## config.mk

```make
export PLATFORM = asap7
export DESIGN_NAME = seg_scan_sched
export DESIGN_NICKNAME = d
export VERILOG_FILES = /design/src/rtl/seg_scan_sched.sv
export SDC_FILE = /design/constraint.sdc
export NUM_CORES = 1
export LEC_CHECK = 0
export BUFFER_PORTS_ARGS = -buffer_cell BUFx2_ASAP7_75t_R
export CAP_MARGIN = 20
export CELL_PAD_IN_SITES_DETAIL_PLACEMENT = 1
export CELL_PAD_IN_SITES_GLOBAL_PLACEMENT = 1
export CORE_ASPECT_RATIO = 0.8
export CORE_MARGIN = 1.2
export CORE_UTILIZATION = 48
export CORNER = BC
export DETAILED_ROUTE_END_ITERATION = 16
export HOLD_SLACK_MARGIN = 2.0
export PLACE_DENSITY = 0.92
export SLEW_MARGIN = 20
export SYNTH_ARGS = -nofsm -noshare
export SYNTH_HDL_FRONTEND = slang
export SYNTH_SLANG_ARGS = --single-unit
```

## constraint.sdc

```tcl
# times in ps, capacitances in fF
create_clock -name clk -period 340 [get_ports clk]
set_input_delay 68 -clock clk [delete_from_list [all_inputs] [get_ports clk]]
set_output_delay 68 -clock clk [all_outputs]
set_load 2 [all_outputs]
```

## src/rtl/seg_scan_sched.sv

```systemverilog
// seg_scan_sched -- six-digit multiplexed 7-segment scan scheduler.
//
// Walks digits 0..5, one per SCAN_DIV-cycle slot, and hands each digit's
// select/segment pattern to an external 74HC595 shifter through a
// tx_start / tx_busy handshake. Frames are double-buffered: load fills a
// shadow copy, and the shadow copy is promoted to the displayed copy only
// when digit 5 completes, so a frame is never torn.
//
// Ports
//   clk        in   sole clock, rising edge
//   rst        in   synchronous active-high reset
//   en         in   1 = scan runs, 0 = display blanked
//   data_in    in   [23:0] six hex nibbles, digit k = data_in[4k+3:4k]
//   dp_in      in   [5:0] decimal-point mask, bit k = dp of digit k
//   load       in   one-cycle strobe capturing data_in/dp_in
//   tx_busy    in   shifter busy
//   tx_start   out  one-cycle transfer request
//   sel        out  [5:0] digit select, one-hot active-low
//   seg        out  [7:0] {dp,g,f,e,d,c,b,a}, active-low
//   frame_done out  one-cycle pulse after the digit-5 transfer completes
//   err        out  sticky slot-overrun / busy-timeout flag
module seg_scan_sched #(
  parameter int SCAN_DIV = 50000,
  parameter int BUSY_TO  = 16
) (
  input  logic        clk,
  input  logic        rst,
  input  logic        en,
  input  logic [23:0] data_in,
  input  logic [5:0]  dp_in,
  input  logic        load,
  input  logic        tx_busy,
  output logic        tx_start,
  output logic [5:0]  sel,
  output logic [7:0]  seg,
  output logic        frame_done,
  output logic        err
);

  localparam int CNT_W = $clog2(SCAN_DIV);
  localparam int TO_W  = $clog2(BUSY_TO + 1);
  localparam logic [CNT_W-1:0] CNT_LAST = CNT_W'(SCAN_DIV - 1);
  localparam logic [TO_W-1:0]  TO_LAST  = TO_W'(BUSY_TO - 1);

  typedef enum logic [2:0] {
    IDLE, WAIT_TICK, ISSUE, WAIT_BUSY, WAIT_DONE, BLANK
  } state_t;

  state_t            state_q, state_d;
  logic [CNT_W-1:0]  cnt_q, cnt_d;
  logic [TO_W-1:0]   to_q, to_d;
  logic [2:0]        idx_q, idx_d;
  logic [5:0]        sel_q, sel_d;
  logic [7:0]        seg_q, seg_d;
  logic              err_q, err_d;
  logic              fd_q, fd_d;
  logic              blank_q, blank_d;
  logic [23:0]       shd_data_q, shd_data_d;
  logic [5:0]        shd_dp_q, shd_dp_d;
  logic [23:0]       act_data_q, act_data_d;
  logic [5:0]        act_dp_q, act_dp_d;

  logic              tick;
  logic              done;
  logic [31:0]       data_ext;
  logic [7:0]        dp_ext;
  logic [3:0]        cur_nib;
  logic              cur_dp;

  // Active-low glyph {g,f,e,d,c,b,a} for a hex nibble.
  function automatic logic [6:0] hex_glyph(input logic [3:0] n);
    case (n)
      4'h0: hex_glyph = 7'h40;
      4'h1: hex_glyph = 7'h79;
      4'h2: hex_glyph = 7'h24;
      4'h3: hex_glyph = 7'h30;
      4'h4: hex_glyph = 7'h19;
      4'h5: hex_glyph = 7'h12;
      4'h6: hex_glyph = 7'h02;
      4'h7: hex_glyph = 7'h78;
      4'h8: hex_glyph = 7'h00;
      4'h9: hex_glyph = 7'h10;
      4'hA: hex_glyph = 7'h08;
      4'hB: hex_glyph = 7'h03;
      4'hC: hex_glyph = 7'h46;
      4'hD: hex_glyph = 7'h21;
      4'hE: hex_glyph = 7'h06;
      default: hex_glyph = 7'h0E;
    endcase
  endfunction

  // Padded copies so that idx values 6/7 index harmlessly.
  assign data_ext = {8'h00, act_data_q};
  assign dp_ext   = {2'b00, act_dp_q};
  assign cur_nib  = data_ext[{idx_q, 2'b00} +: 4];
  assign cur_dp   = dp_ext[idx_q];

  assign tick = en && (cnt_q == CNT_LAST);

  always_comb begin
    state_d    = state_q;
    to_d       = to_q;
    idx_d      = idx_q;
    sel_d      = sel_q;
    seg_d      = seg_q;
    err_d      = err_q;
    fd_d       = 1'b0;
    blank_d    = blank_q;
    shd_data_d = shd_data_q;
    shd_dp_d   = shd_dp_q;
    act_data_d = act_data_q;
    act_dp_d   = act_dp_q;
    done       = 1'b0;

    // Slot counter runs only while enabled so re-enabling starts a full slot.
    if (!en)       cnt_d = '0;
    else if (tick) cnt_d = '0;
    else           cnt_d = cnt_q + 1'b1;

    if (load) begin
      shd_data_d = data_in;
      shd_dp_d   = dp_in;
    end

    case (state_q)
      IDLE: begin
        if (en) state_d = WAIT_TICK;
      end
      WAIT_TICK: begin
        if (tick) begin
          sel_d   = ~(6'd1 << idx_q);
          seg_d   = {~cur_dp, hex_glyph(cur_nib)};
          blank_d = 1'b0;
          state_d = ISSUE;
        end else if (!en) begin
          state_d = BLANK;
        end
      end
      BLANK: begin
        sel_d   = 6'h3F;
        seg_d   = 8'hFF;
        blank_d = 1'b1;
        state_d = ISSUE;
      end
      ISSUE: begin
        // Counts cycles elapsed since tx_start; 1 on the first WAIT_BUSY cycle.
        to_d    = TO_W'(1);
        state_d = WAIT_BUSY;
        if (tick) err_d = 1'b1;
      end
      WAIT_BUSY: begin
        if (tick) err_d = 1'b1;
        to_d = to_q + 1'b1;
        if (tx_busy) begin
          state_d = WAIT_DONE;
        end else if (to_q >= TO_LAST) begin
          err_d = 1'b1;
          done  = 1'b1;
        end
      end
      WAIT_DONE: begin
        if (tick) err_d = 1'b1;
        if (!tx_busy) done = 1'b1;
      end
      default: state_d = IDLE;
    endcase

    if (done) begin
      if (blank_q) begin
        // Blanking transfer: park at digit 0, no frame accounting.
        idx_d   = 3'd0;
        blank_d = 1'b0;
        state_d = IDLE;
      end else begin
        if (idx_q == 3'd5) begin
          idx_d = 3'd0;
          fd_d  = 1'b1;
          // A load coinciding with the wrap bypasses the shadow copy.
          act_data_d = load ? data_in : shd_data_q;
          act_dp_d   = load ? dp_in   : shd_dp_q;
        end else begin
          idx_d = idx_q + 3'd1;
        end
        state_d = en ? WAIT_TICK : BLANK;
      end
    end
  end

  always_ff @(posedge clk) begin
    if (rst) begin
      state_q    <= IDLE;
      cnt_q      <= '0;
      to_q       <= '0;
      idx_q      <= 3'd0;
      sel_q      <= 6'h3F;
      seg_q      <= 8'hFF;
      err_q      <= 1'b0;
      fd_q       <= 1'b0;
      blank_q    <= 1'b0;
      shd_data_q <= '0;
      shd_dp_q   <= '0;
      act_data_q <= '0;
      act_dp_q   <= '0;
    end else begin
      state_q    <= state_d;
      cnt_q      <= cnt_d;
      to_q       <= to_d;
      idx_q      <= idx_d;
      sel_q      <= sel_d;
      seg_q      <= seg_d;
      err_q      <= err_d;
      fd_q       <= fd_d;
      blank_q    <= blank_d;
      shd_data_q <= shd_data_d;
      shd_dp_q   <= shd_dp_d;
      act_data_q <= act_data_d;
      act_dp_q   <= act_dp_d;
    end
  end

  assign tx_start   = (state_q == ISSUE);
  assign sel        = sel_q;
  assign seg        = seg_q;
  assign frame_done = fd_q;
  assign err        = err_q;

endmodule

```

==> results of run 1 <==
[cells in the final DEF, fill, tap and decap left out, types with 2 or more instances in the layout]
master,synthesis,layout
AND2x2,27,27
AND3x1,17,17
AND4x1,3,3
AO211x2,2,2
AO21x1,27,27
AO221x1,7,7
AO222x2,2,2
AO32x1,3,3
AOI21x1,10,10
BUFx2,61,53
BUFx24,0,3
BUFx3,7,6
BUFx4,0,9
BUFx6f,0,2
DFFHQNx1,104,104
INVx1,36,36
INVx3,1,2
NAND2x1,61,61
NOR2x1,8,8
OA211x2,37,37
OA21x2,42,42
OA222x2,3,3
OAI21x1,37,37
OAI22x1,2,2
OR2x2,11,11
OR3x1,21,21
OR4x1,7,7
OR5x1,3,3
XOR2x2,5,5
[power breakdown]
part,internal [mW],switching [mW]
Combinational,0.133,0.150
Sequential,0.507,0.0289
Clock,0.209,0.153
[worst reg2reg max path: cells and delay by family, from the launching register on]
family	cells	stage delay, ps
AO/OA/AOI/OAI	3	89
flip-flops	1	80
buffers and inverters	2	62
AND/OR/NAND/NOR	2	48
[synthesized netlist by cell type (2+ instances only)]
master / count
OA21x2: 42
AO21x1: 27
XOR2x2: 5
AND2x2: 27
AO211x2: 2
NOR2x1: 8
OR3x1: 21
OAI21x1: 37
AND4x1: 3
AOI21x1: 10
OAI22x1: 2
INVx1: 36
OA211x2: 37
NAND2x1: 61
BUFx2: 61
OR2x2: 11
AND3x1: 17
OR4x1: 7
AO221x1: 7
OA222x2: 3
BUFx3: 7
AO32x1: 3
AO222x2: 2
OR5x1: 3
DFFHQNx1: 104
[logic make-up (layout without fill, tap and decap cells)]
logic type	Yosys count	in the layout	share of synthesized area [%]
fa+ha+maj	1	1	0.1809
simple gates	161	161	19.88
xor+xnor	6	6	1.327
compound gates	175	175	27.46
flops	104	104	41.82
buf+inv	106	113	9.329
[how the worst max path moves through the flow]
stage               startpoint   endpoint  slack, ps  cells after the start
floorplan             cnt_q[0]  cnt_q[15]         75                      7
global route          idx_q[1]     seg[0]         53                      7
finish                idx_q[1]     seg[0]         61                      7
CTS                   idx_q[1]     seg[0]         65                      7
global placement      cnt_q[0]  cnt_q[15]         70                      7
detailed placement    idx_q[1]     seg[0]         65                      7
[final cells by class]
class	instances	share of cell area, %
Clock inverter	1	0.09466
Timing Repair Buffer	59	5.888
Inverter	38	2.215
Sequential cell	104	39.38
Clock buffer	15	3.389
Tap cell	80	3.029
Multi-Input combinational cell	343	46.01
[metrics by stage]
stage                     instances  total power, mW  utilization, %
after detailed placement        624           0.8356           50.38
after global placement          624           0.8310           50.38
after floorplan                 553           0.8073               -
after global routing            640            1.214           52.19
after CTS                       640            1.185           52.19
final                           640            1.181           52.19
[layer usage]
metal  up-vias  routed length [um]  track usage (%)
M1        1888                   -                -
M2        2563                 560            17.62
M3         176                 604            13.85
M4          34                  77            2.309
M5           0                  42            2.306
M6           0                   0                0
M7           -                   0                0
[flip-flops by register name, indices dropped and copies added (netlist names)]
signal      cells
act_data_q     24
act_dp_q        6
blank_q         1
cnt_q          16
err             1
frame_done      1
idx_q           3
seg             8
sel             6
shd_data_q     24
shd_dp_q        6
state_q         3
to_q            5
==> qor.log, run 1 <==
INFO  run_status     outcome=finished, final reports clean
INFO  floorplan      io_pins=52
INFO  clock_tree     root_buffer=BUFx4
INFO  layout         layout-drive-gt1-share=37.86%
INFO  global_routing grt_usage=7.378%
INFO  synthesis      postSynth.asyncResetShare=0%
INFO  routing        route.detailed.drc=0
INFO  timing         timing.hold.ws=32.07ps
INFO  floorplan      floorplan.die_area=216.2um^2
INFO  timing         final.setup.tns=0ps
INFO  synthesis      synth_top_cell_area_share=41.82%
INFO  global_routing grt_pass1_wl=2115um
INFO  layout         syn_to_final_growth=6.192%
INFO  synthesis      synth_cell_type_count=35
INFO  setup_path     rrSetupSlack=61ps
INFO  setup_path     critical_path_arrival=329ps
INFO  routing        drtPass1Iterations=4
INFO  floorplan      core-area=147.6um^2
INFO  floorplan      core.rowCount=40
INFO  setup_path     worst-path-max-fanout=18
INFO  placement      post_dp_cell_area=74.33um^2
INFO  setup_path     start_kind=register
INFO  routing        number_of_drc_markers_after_the_initial_detailed_route_iteration=197
INFO  setup_path     kind_of_end_point_of_the_critical_path=register
INFO  worst_hold_path end_point_of_the_worst_hold_path=cnt_q[3]
INFO  setup_path     cp_slowest_stage_delay=80ps
INFO  floorplan      starting_density_of_the_core=49.15%
INFO  timing         slew_headroom=59.25%
INFO  setup_path     crit_path_cell_trace=INVx3 -> AOI21x1 -> OA222x2 -> INVx1 -> AO33x2 -> OR5x1 -> AND2x2
INFO  setup_path     cpMaxStageDelayCell=DFFHQNx1
INFO  timing         tightestPinTransition=130.4ps
INFO  timing         setup_viol=0
INFO  clock_tree     insertion_delay=50ps
INFO  synthesis      yosys_most_used_dff=DFFHQNx1
INFO  clock_tree     clock_path_buffers=2
INFO  timing         finalCritPeriodShare=82.13%
INFO  layout         fin_nets=590
INFO  worst_hold_path worstHoldPathCells=2
INFO  timing         finalWorstSetupSlack=60.76ps
INFO  clock_tree     clock_sinks=104
INFO  floorplan      die_y=13.39um
INFO  global_routing gr-total-overflow=0
INFO  routing        postRouteWirelength=1286um
INFO  routing        wl_per_cell=2.009um
INFO  synthesis      seq_area_frac_synth=41.82%
INFO  synthesis      synth_area_leader_cell=DFFHQNx1
INFO  routing        route.vias.total=4661
INFO  setup_path     r2r_end=seg[0]
INFO  setup_path     worst_path_required_time=389ps
INFO  floorplan      die_x=16.14um
INFO  clock_tree     total_of_hold_buffers_inserted_after_clock_tree_synthesis=0
INFO  clock_tree     postCtsResizedCells=0
INFO  placement      place.port_buffers=51
INFO  placement      detailed_place_hpwl=945.8um
INFO  placement      placement.setup.worst_slack=64.93ps
INFO  setup_path     critical-path-top-delay-family=compound AO/OA/AOI/OAI gates
INFO  clock_tree     htreeDepth=3
INFO  timing         max_freq=3.581GHz
INFO  clock_tree     clock_slew_seen_by_the_registers_of_the_worst_setup_and_hold_paths=23ps
INFO  timing         layout_min_cycle_time=279.2ps
INFO  placement      gp_congestion=0.5283
INFO  pwr            irDropWorstVdd=4421uV
INFO  layout         fillerInstances=939
INFO  layout         design_area=77.01um^2
INFO  synthesis      post_synth_instance_area=72.52um^2
INFO  clock_tree     cts_tree=done
INFO  flow_run       count_of_maximum_capacitance_violations=0
INFO  worst_hold_path worst_hold_startpoint=en
INFO  setup_path     buffers_plus_inverters_on_the_worst_setup_path=2
INFO  clock_tree     post-cts-setup-buffer-count=0
INFO  synthesis      postSynthRegisterBits=104
INFO  clock_tree     numCtsBuffers=9
INFO  setup_path     r2r_cells=7
INFO  synthesis      post_synth.cell_area_avg=0.1311um^2
INFO  timing         fin_skew=3.879ps
INFO  synthesis      post_synth_main_area_contributors=DFFHQNx1 (42%), NAND2x1 (7.4%), BUFx2 (6.1%), OA211x2 (6.0%), OAI21x1 (6.0%)
INFO  timing         rsz_0062_raised_after_global_routing=no
INFO  synthesis      netlist_instances=553
INFO  global_routing grt_start_max_net_pins=61
INFO  routing        drt-vias-per-instance=7.283
INFO  synthesis      synth_warnings=1
INFO  timing         report.final.hold_viol_count=0
INFO  layout         diodes=0
INFO  pwr            power_leakage=51.07nW
INFO  layout         seqCellArea=30.33um^2
INFO  routing        postRouteAntennaNets=0
INFO  setup_path     regToRegStartpoint=idx_q[1]
INFO  worst_hold_path min-delay-path-class=input port to register
INFO  timing         final-max-slew-violation-count=0
INFO  synthesis      net_count_of_the_mapped_netlist=588
INFO  layout         multi_input_comb_area=35.43um^2
INFO  pwr            power_density=15340nW/um^2
INFO  setup_path     worst-setup-path-type=register to register
INFO  global_routing first_global_vias=4460
(Power assumes the default switching activity.)
==> run 2: changes to the inputs <==
Settings changed: CORE_UTILIZATION 48 to 43, PLACE_DENSITY 0.92 to 0.88.
Clock period 340 ps to 235 ps, I/O delays scaled along.
==> qor.log, run 2 (synthesized netlist as in run 1, its figures left out) <==
INFO  routing        postRouteAntennaNets=0 [unchanged]
INFO  layout         layout-drive-gt1-share=41.65% [+3.8 points]
INFO  timing         max_freq=4.335GHz [+21%]
INFO  placement      placement.setup.worst_slack=0.8991ps [-64.03 ps]
INFO  pwr            power_leakage=54.97nW [+7.7%]
INFO  clock_tree     total_of_hold_buffers_inserted_after_clock_tree_synthesis=0 [unchanged]
INFO  worst_hold_path end_point_of_the_worst_hold_path=cnt_q[3]
INFO  setup_path     worst-setup-path-type=register to register
INFO  global_routing grt_usage=7.281% [-0.096 points]
INFO  placement      place_inst=659 [+5.6%]
INFO  timing         fin_skew=5.688ps [+1.809 ps]
INFO  worst_hold_path worstHoldPathCells=2 [unchanged]
INFO  layout         fin_cells=677 [+5.8%]
INFO  layout         fillerInstances=1055 [+12%]
INFO  routing        drtPass1Iterations=4 [unchanged]
INFO  clock_tree     root_buffer=BUFx4
INFO  layout         syn_to_final_growth=10.21%
INFO  flow_run       count_of_maximum_capacitance_violations=0 [unchanged]
INFO  timing         final-max-slew-violation-count=0 [unchanged]
INFO  placement      detailed_place_hpwl=1062um [+12%]
INFO  setup_path     start_kind=register
INFO  run_status     outcome=finished, final reports clean
INFO  global_routing grt_start_max_net_pins=61 [unchanged]
INFO  layout         diodes=0 [unchanged]
INFO  timing         layout_min_cycle_time=230.7ps [-48.58 ps]
INFO  setup_path     critical_path_arrival=273ps [-56 ps]
INFO  global_routing grt_pass1_wl=2280um [+7.8%]
INFO  layout         fin_nets=623 [+5.6%]
INFO  clock_tree     cts_tree=done
INFO  global_routing use_m3=14.93% [+1.1 points]
INFO  pwr            power_density=20180nW/um^2 [+32%]
INFO  routing        drt-vias-per-instance=7.109 [-2.4%]
INFO  floorplan      core.rowCount=42 [+5.0%]
INFO  worst_hold_path worst_hold_startpoint=en
INFO  floorplan      die_y=14.02um [+4.6%]
INFO  global_routing gr-total-overflow=0 [unchanged]
INFO  clock_tree     clock_sinks=104 [unchanged]
INFO  floorplan      io_pins=52 [unchanged]
INFO  timing         finalCritPeriodShare=98.15% [+16 points]
INFO  routing        number_of_drc_markers_after_the_initial_detailed_route_iteration=104 [-47%]
INFO  layout         final_cell_mix=DFFHQNx1 (102), NAND2x1 (61), BUFx2 (51), OA21x2 (42)
INFO  clock_tree     numCtsBuffers=9 [unchanged]
INFO  floorplan      floorplan.die_area=237.1um^2 [+9.7%]
INFO  setup_path     regToRegStartpoint=cnt_q[0]
INFO  setup_path     worst-path-max-fanout=3 [-15]
INFO  timing         setup_viol=0 [unchanged]
INFO  setup_path     worst_path_required_time=277ps [-112 ps]
INFO  setup_path     rrSetupSlack=4ps [-56 ps]
INFO  timing         report.final.hold_viol_count=0 [unchanged]
INFO  setup_path     r2r_cells=7 [unchanged]
INFO  timing         slew_headroom=73.41% [+14 points]
INFO  timing         finalWorstSetupSlack=4.343ps [-56.42 ps]
INFO  floorplan      starting_density_of_the_core=44.19% [-5.0 points]
INFO  setup_path     r2r_end=cnt_q[15]
INFO  clock_tree     clock_path_buffers=2 [unchanged]
INFO  global_routing first_global_vias=4712 [+5.7%]
INFO  layout         layout_commonest_cell=DFFHQNx1
INFO  timing         tightestPinTransition=85.10ps [-45.30 ps]
INFO  floorplan      die_x=16.92um [+4.8%]
INFO  placement      place.port_buffers=51 [unchanged]
INFO  layout         largestRegisters=act_data_q x24, shd_data_q x24, cnt_q x16
INFO  placement      gp_congestion=0.5616 [+6.3%]
INFO  timing         rsz_0062_raised_after_global_routing=yes
INFO  setup_path     kind_of_end_point_of_the_critical_path=register
INFO  clock_tree     htreeDepth=3 [unchanged]
INFO  clock_tree     clock_slew_seen_by_the_registers_of_the_worst_setup_and_hold_paths=26ps [+4 ps]
INFO  routing        wl_per_cell=2.053um [+2.2%]
INFO  clock_tree     insertion_delay=53ps [+2 ps]
INFO  routing        postRouteWirelength=1390um [+8.1%]
INFO  global_routing grt_use_m4=2.256% [-0.053 points]
INFO  routing        route.detailed.drc=0 [unchanged]
INFO  worst_hold_path min-delay-path-class=input port to register
INFO  global_routing groute.layer.m2.usage=16.40% [-1.2 points]
INFO  setup_path     worst_setup_path_startpoint=cnt_q[0]
INFO  floorplan      core-area=164.1um^2 [+11%]
INFO  routing        route.vias.total=4813 [+3.3%]
INFO  pwr            irDropWorstVdd=5643uV [+28%]
INFO  global_routing grt_most_used_layer=M2
-- run 2: worst max-delay path, stage by stage (launching register included) --
cell,delay (ps)
DFFHQNx2,47
OR5x1,36
OR4x1,28
OR3x2,26
OR4x1,26
OR2x2,20
XOR2x2,25
AND2x4,13
-- run 2: per-stage QoR --
step	power [mW]	setup TNS (ps)	util (%)	hold slack [ps]	area [um^2]
5_1_grt	1.656	-0.8846	48.70	8.488	79.93
4_1_cts	1.615	0	48.55	8.720	79.68
3_3_place_gp	1.233	0	47.09	44.10	77.29
6_report	1.613	0	48.70	9.292	79.93
2_1_floorplan	1.169	-28.69	-	43.23	72.83
3_5_place_dp	1.244	0	47.09	45.36	77.29
-- run 2: worst max-delay path by stage --
stage / slack [ps] / end
after floorplan: -29 / cnt_q[15]
after global placement: 6 / seg[1]
after detailed placement: 0.9 / seg[1]
after CTS: 2 / seg[1]
after global routing: -0.9 / seg[1]
final: 4 / cnt_q[15]
-- run 2: report_power, final --
group	switching [mW]	internal (mW)
Combinational	0.240	0.218
Clock	0.266	0.125
Sequential	0.0297	0.734
-- run 2: per-layer routing --
layer / routed length [um] / vias up
M7: 0 / -
M6: 0 / 0
M5: 35 / 0
M4: 81 / 30
M3: 703 / 171
M2: 570 / 2658
M1: - / 1954
-- run 2: area by class of cell --
type / count / area, um^2 / area share [%]
multi-input cells: 343 / 35.43 / 44.33
flip-flops and latches: 104 / 30.36 / 37.98
repair buffers: 92 / 7.596 / 9.504
well taps: 84 / 2.449 / 3.065
inverters: 38 / 1.706 / 2.134
clock inverters: 7 / 1.473 / 1.842
clock buffers: 9 / 0.9185 / 1.149
-- run 2: what timing repair did --
item | 4_1_cts | 5_1_grt
resized for setup | 0 | 1
setup buffers | 0 | 2
endpoints found under the hold margin | 0 | 0
endpoints found under the setup margin | 0 | 4
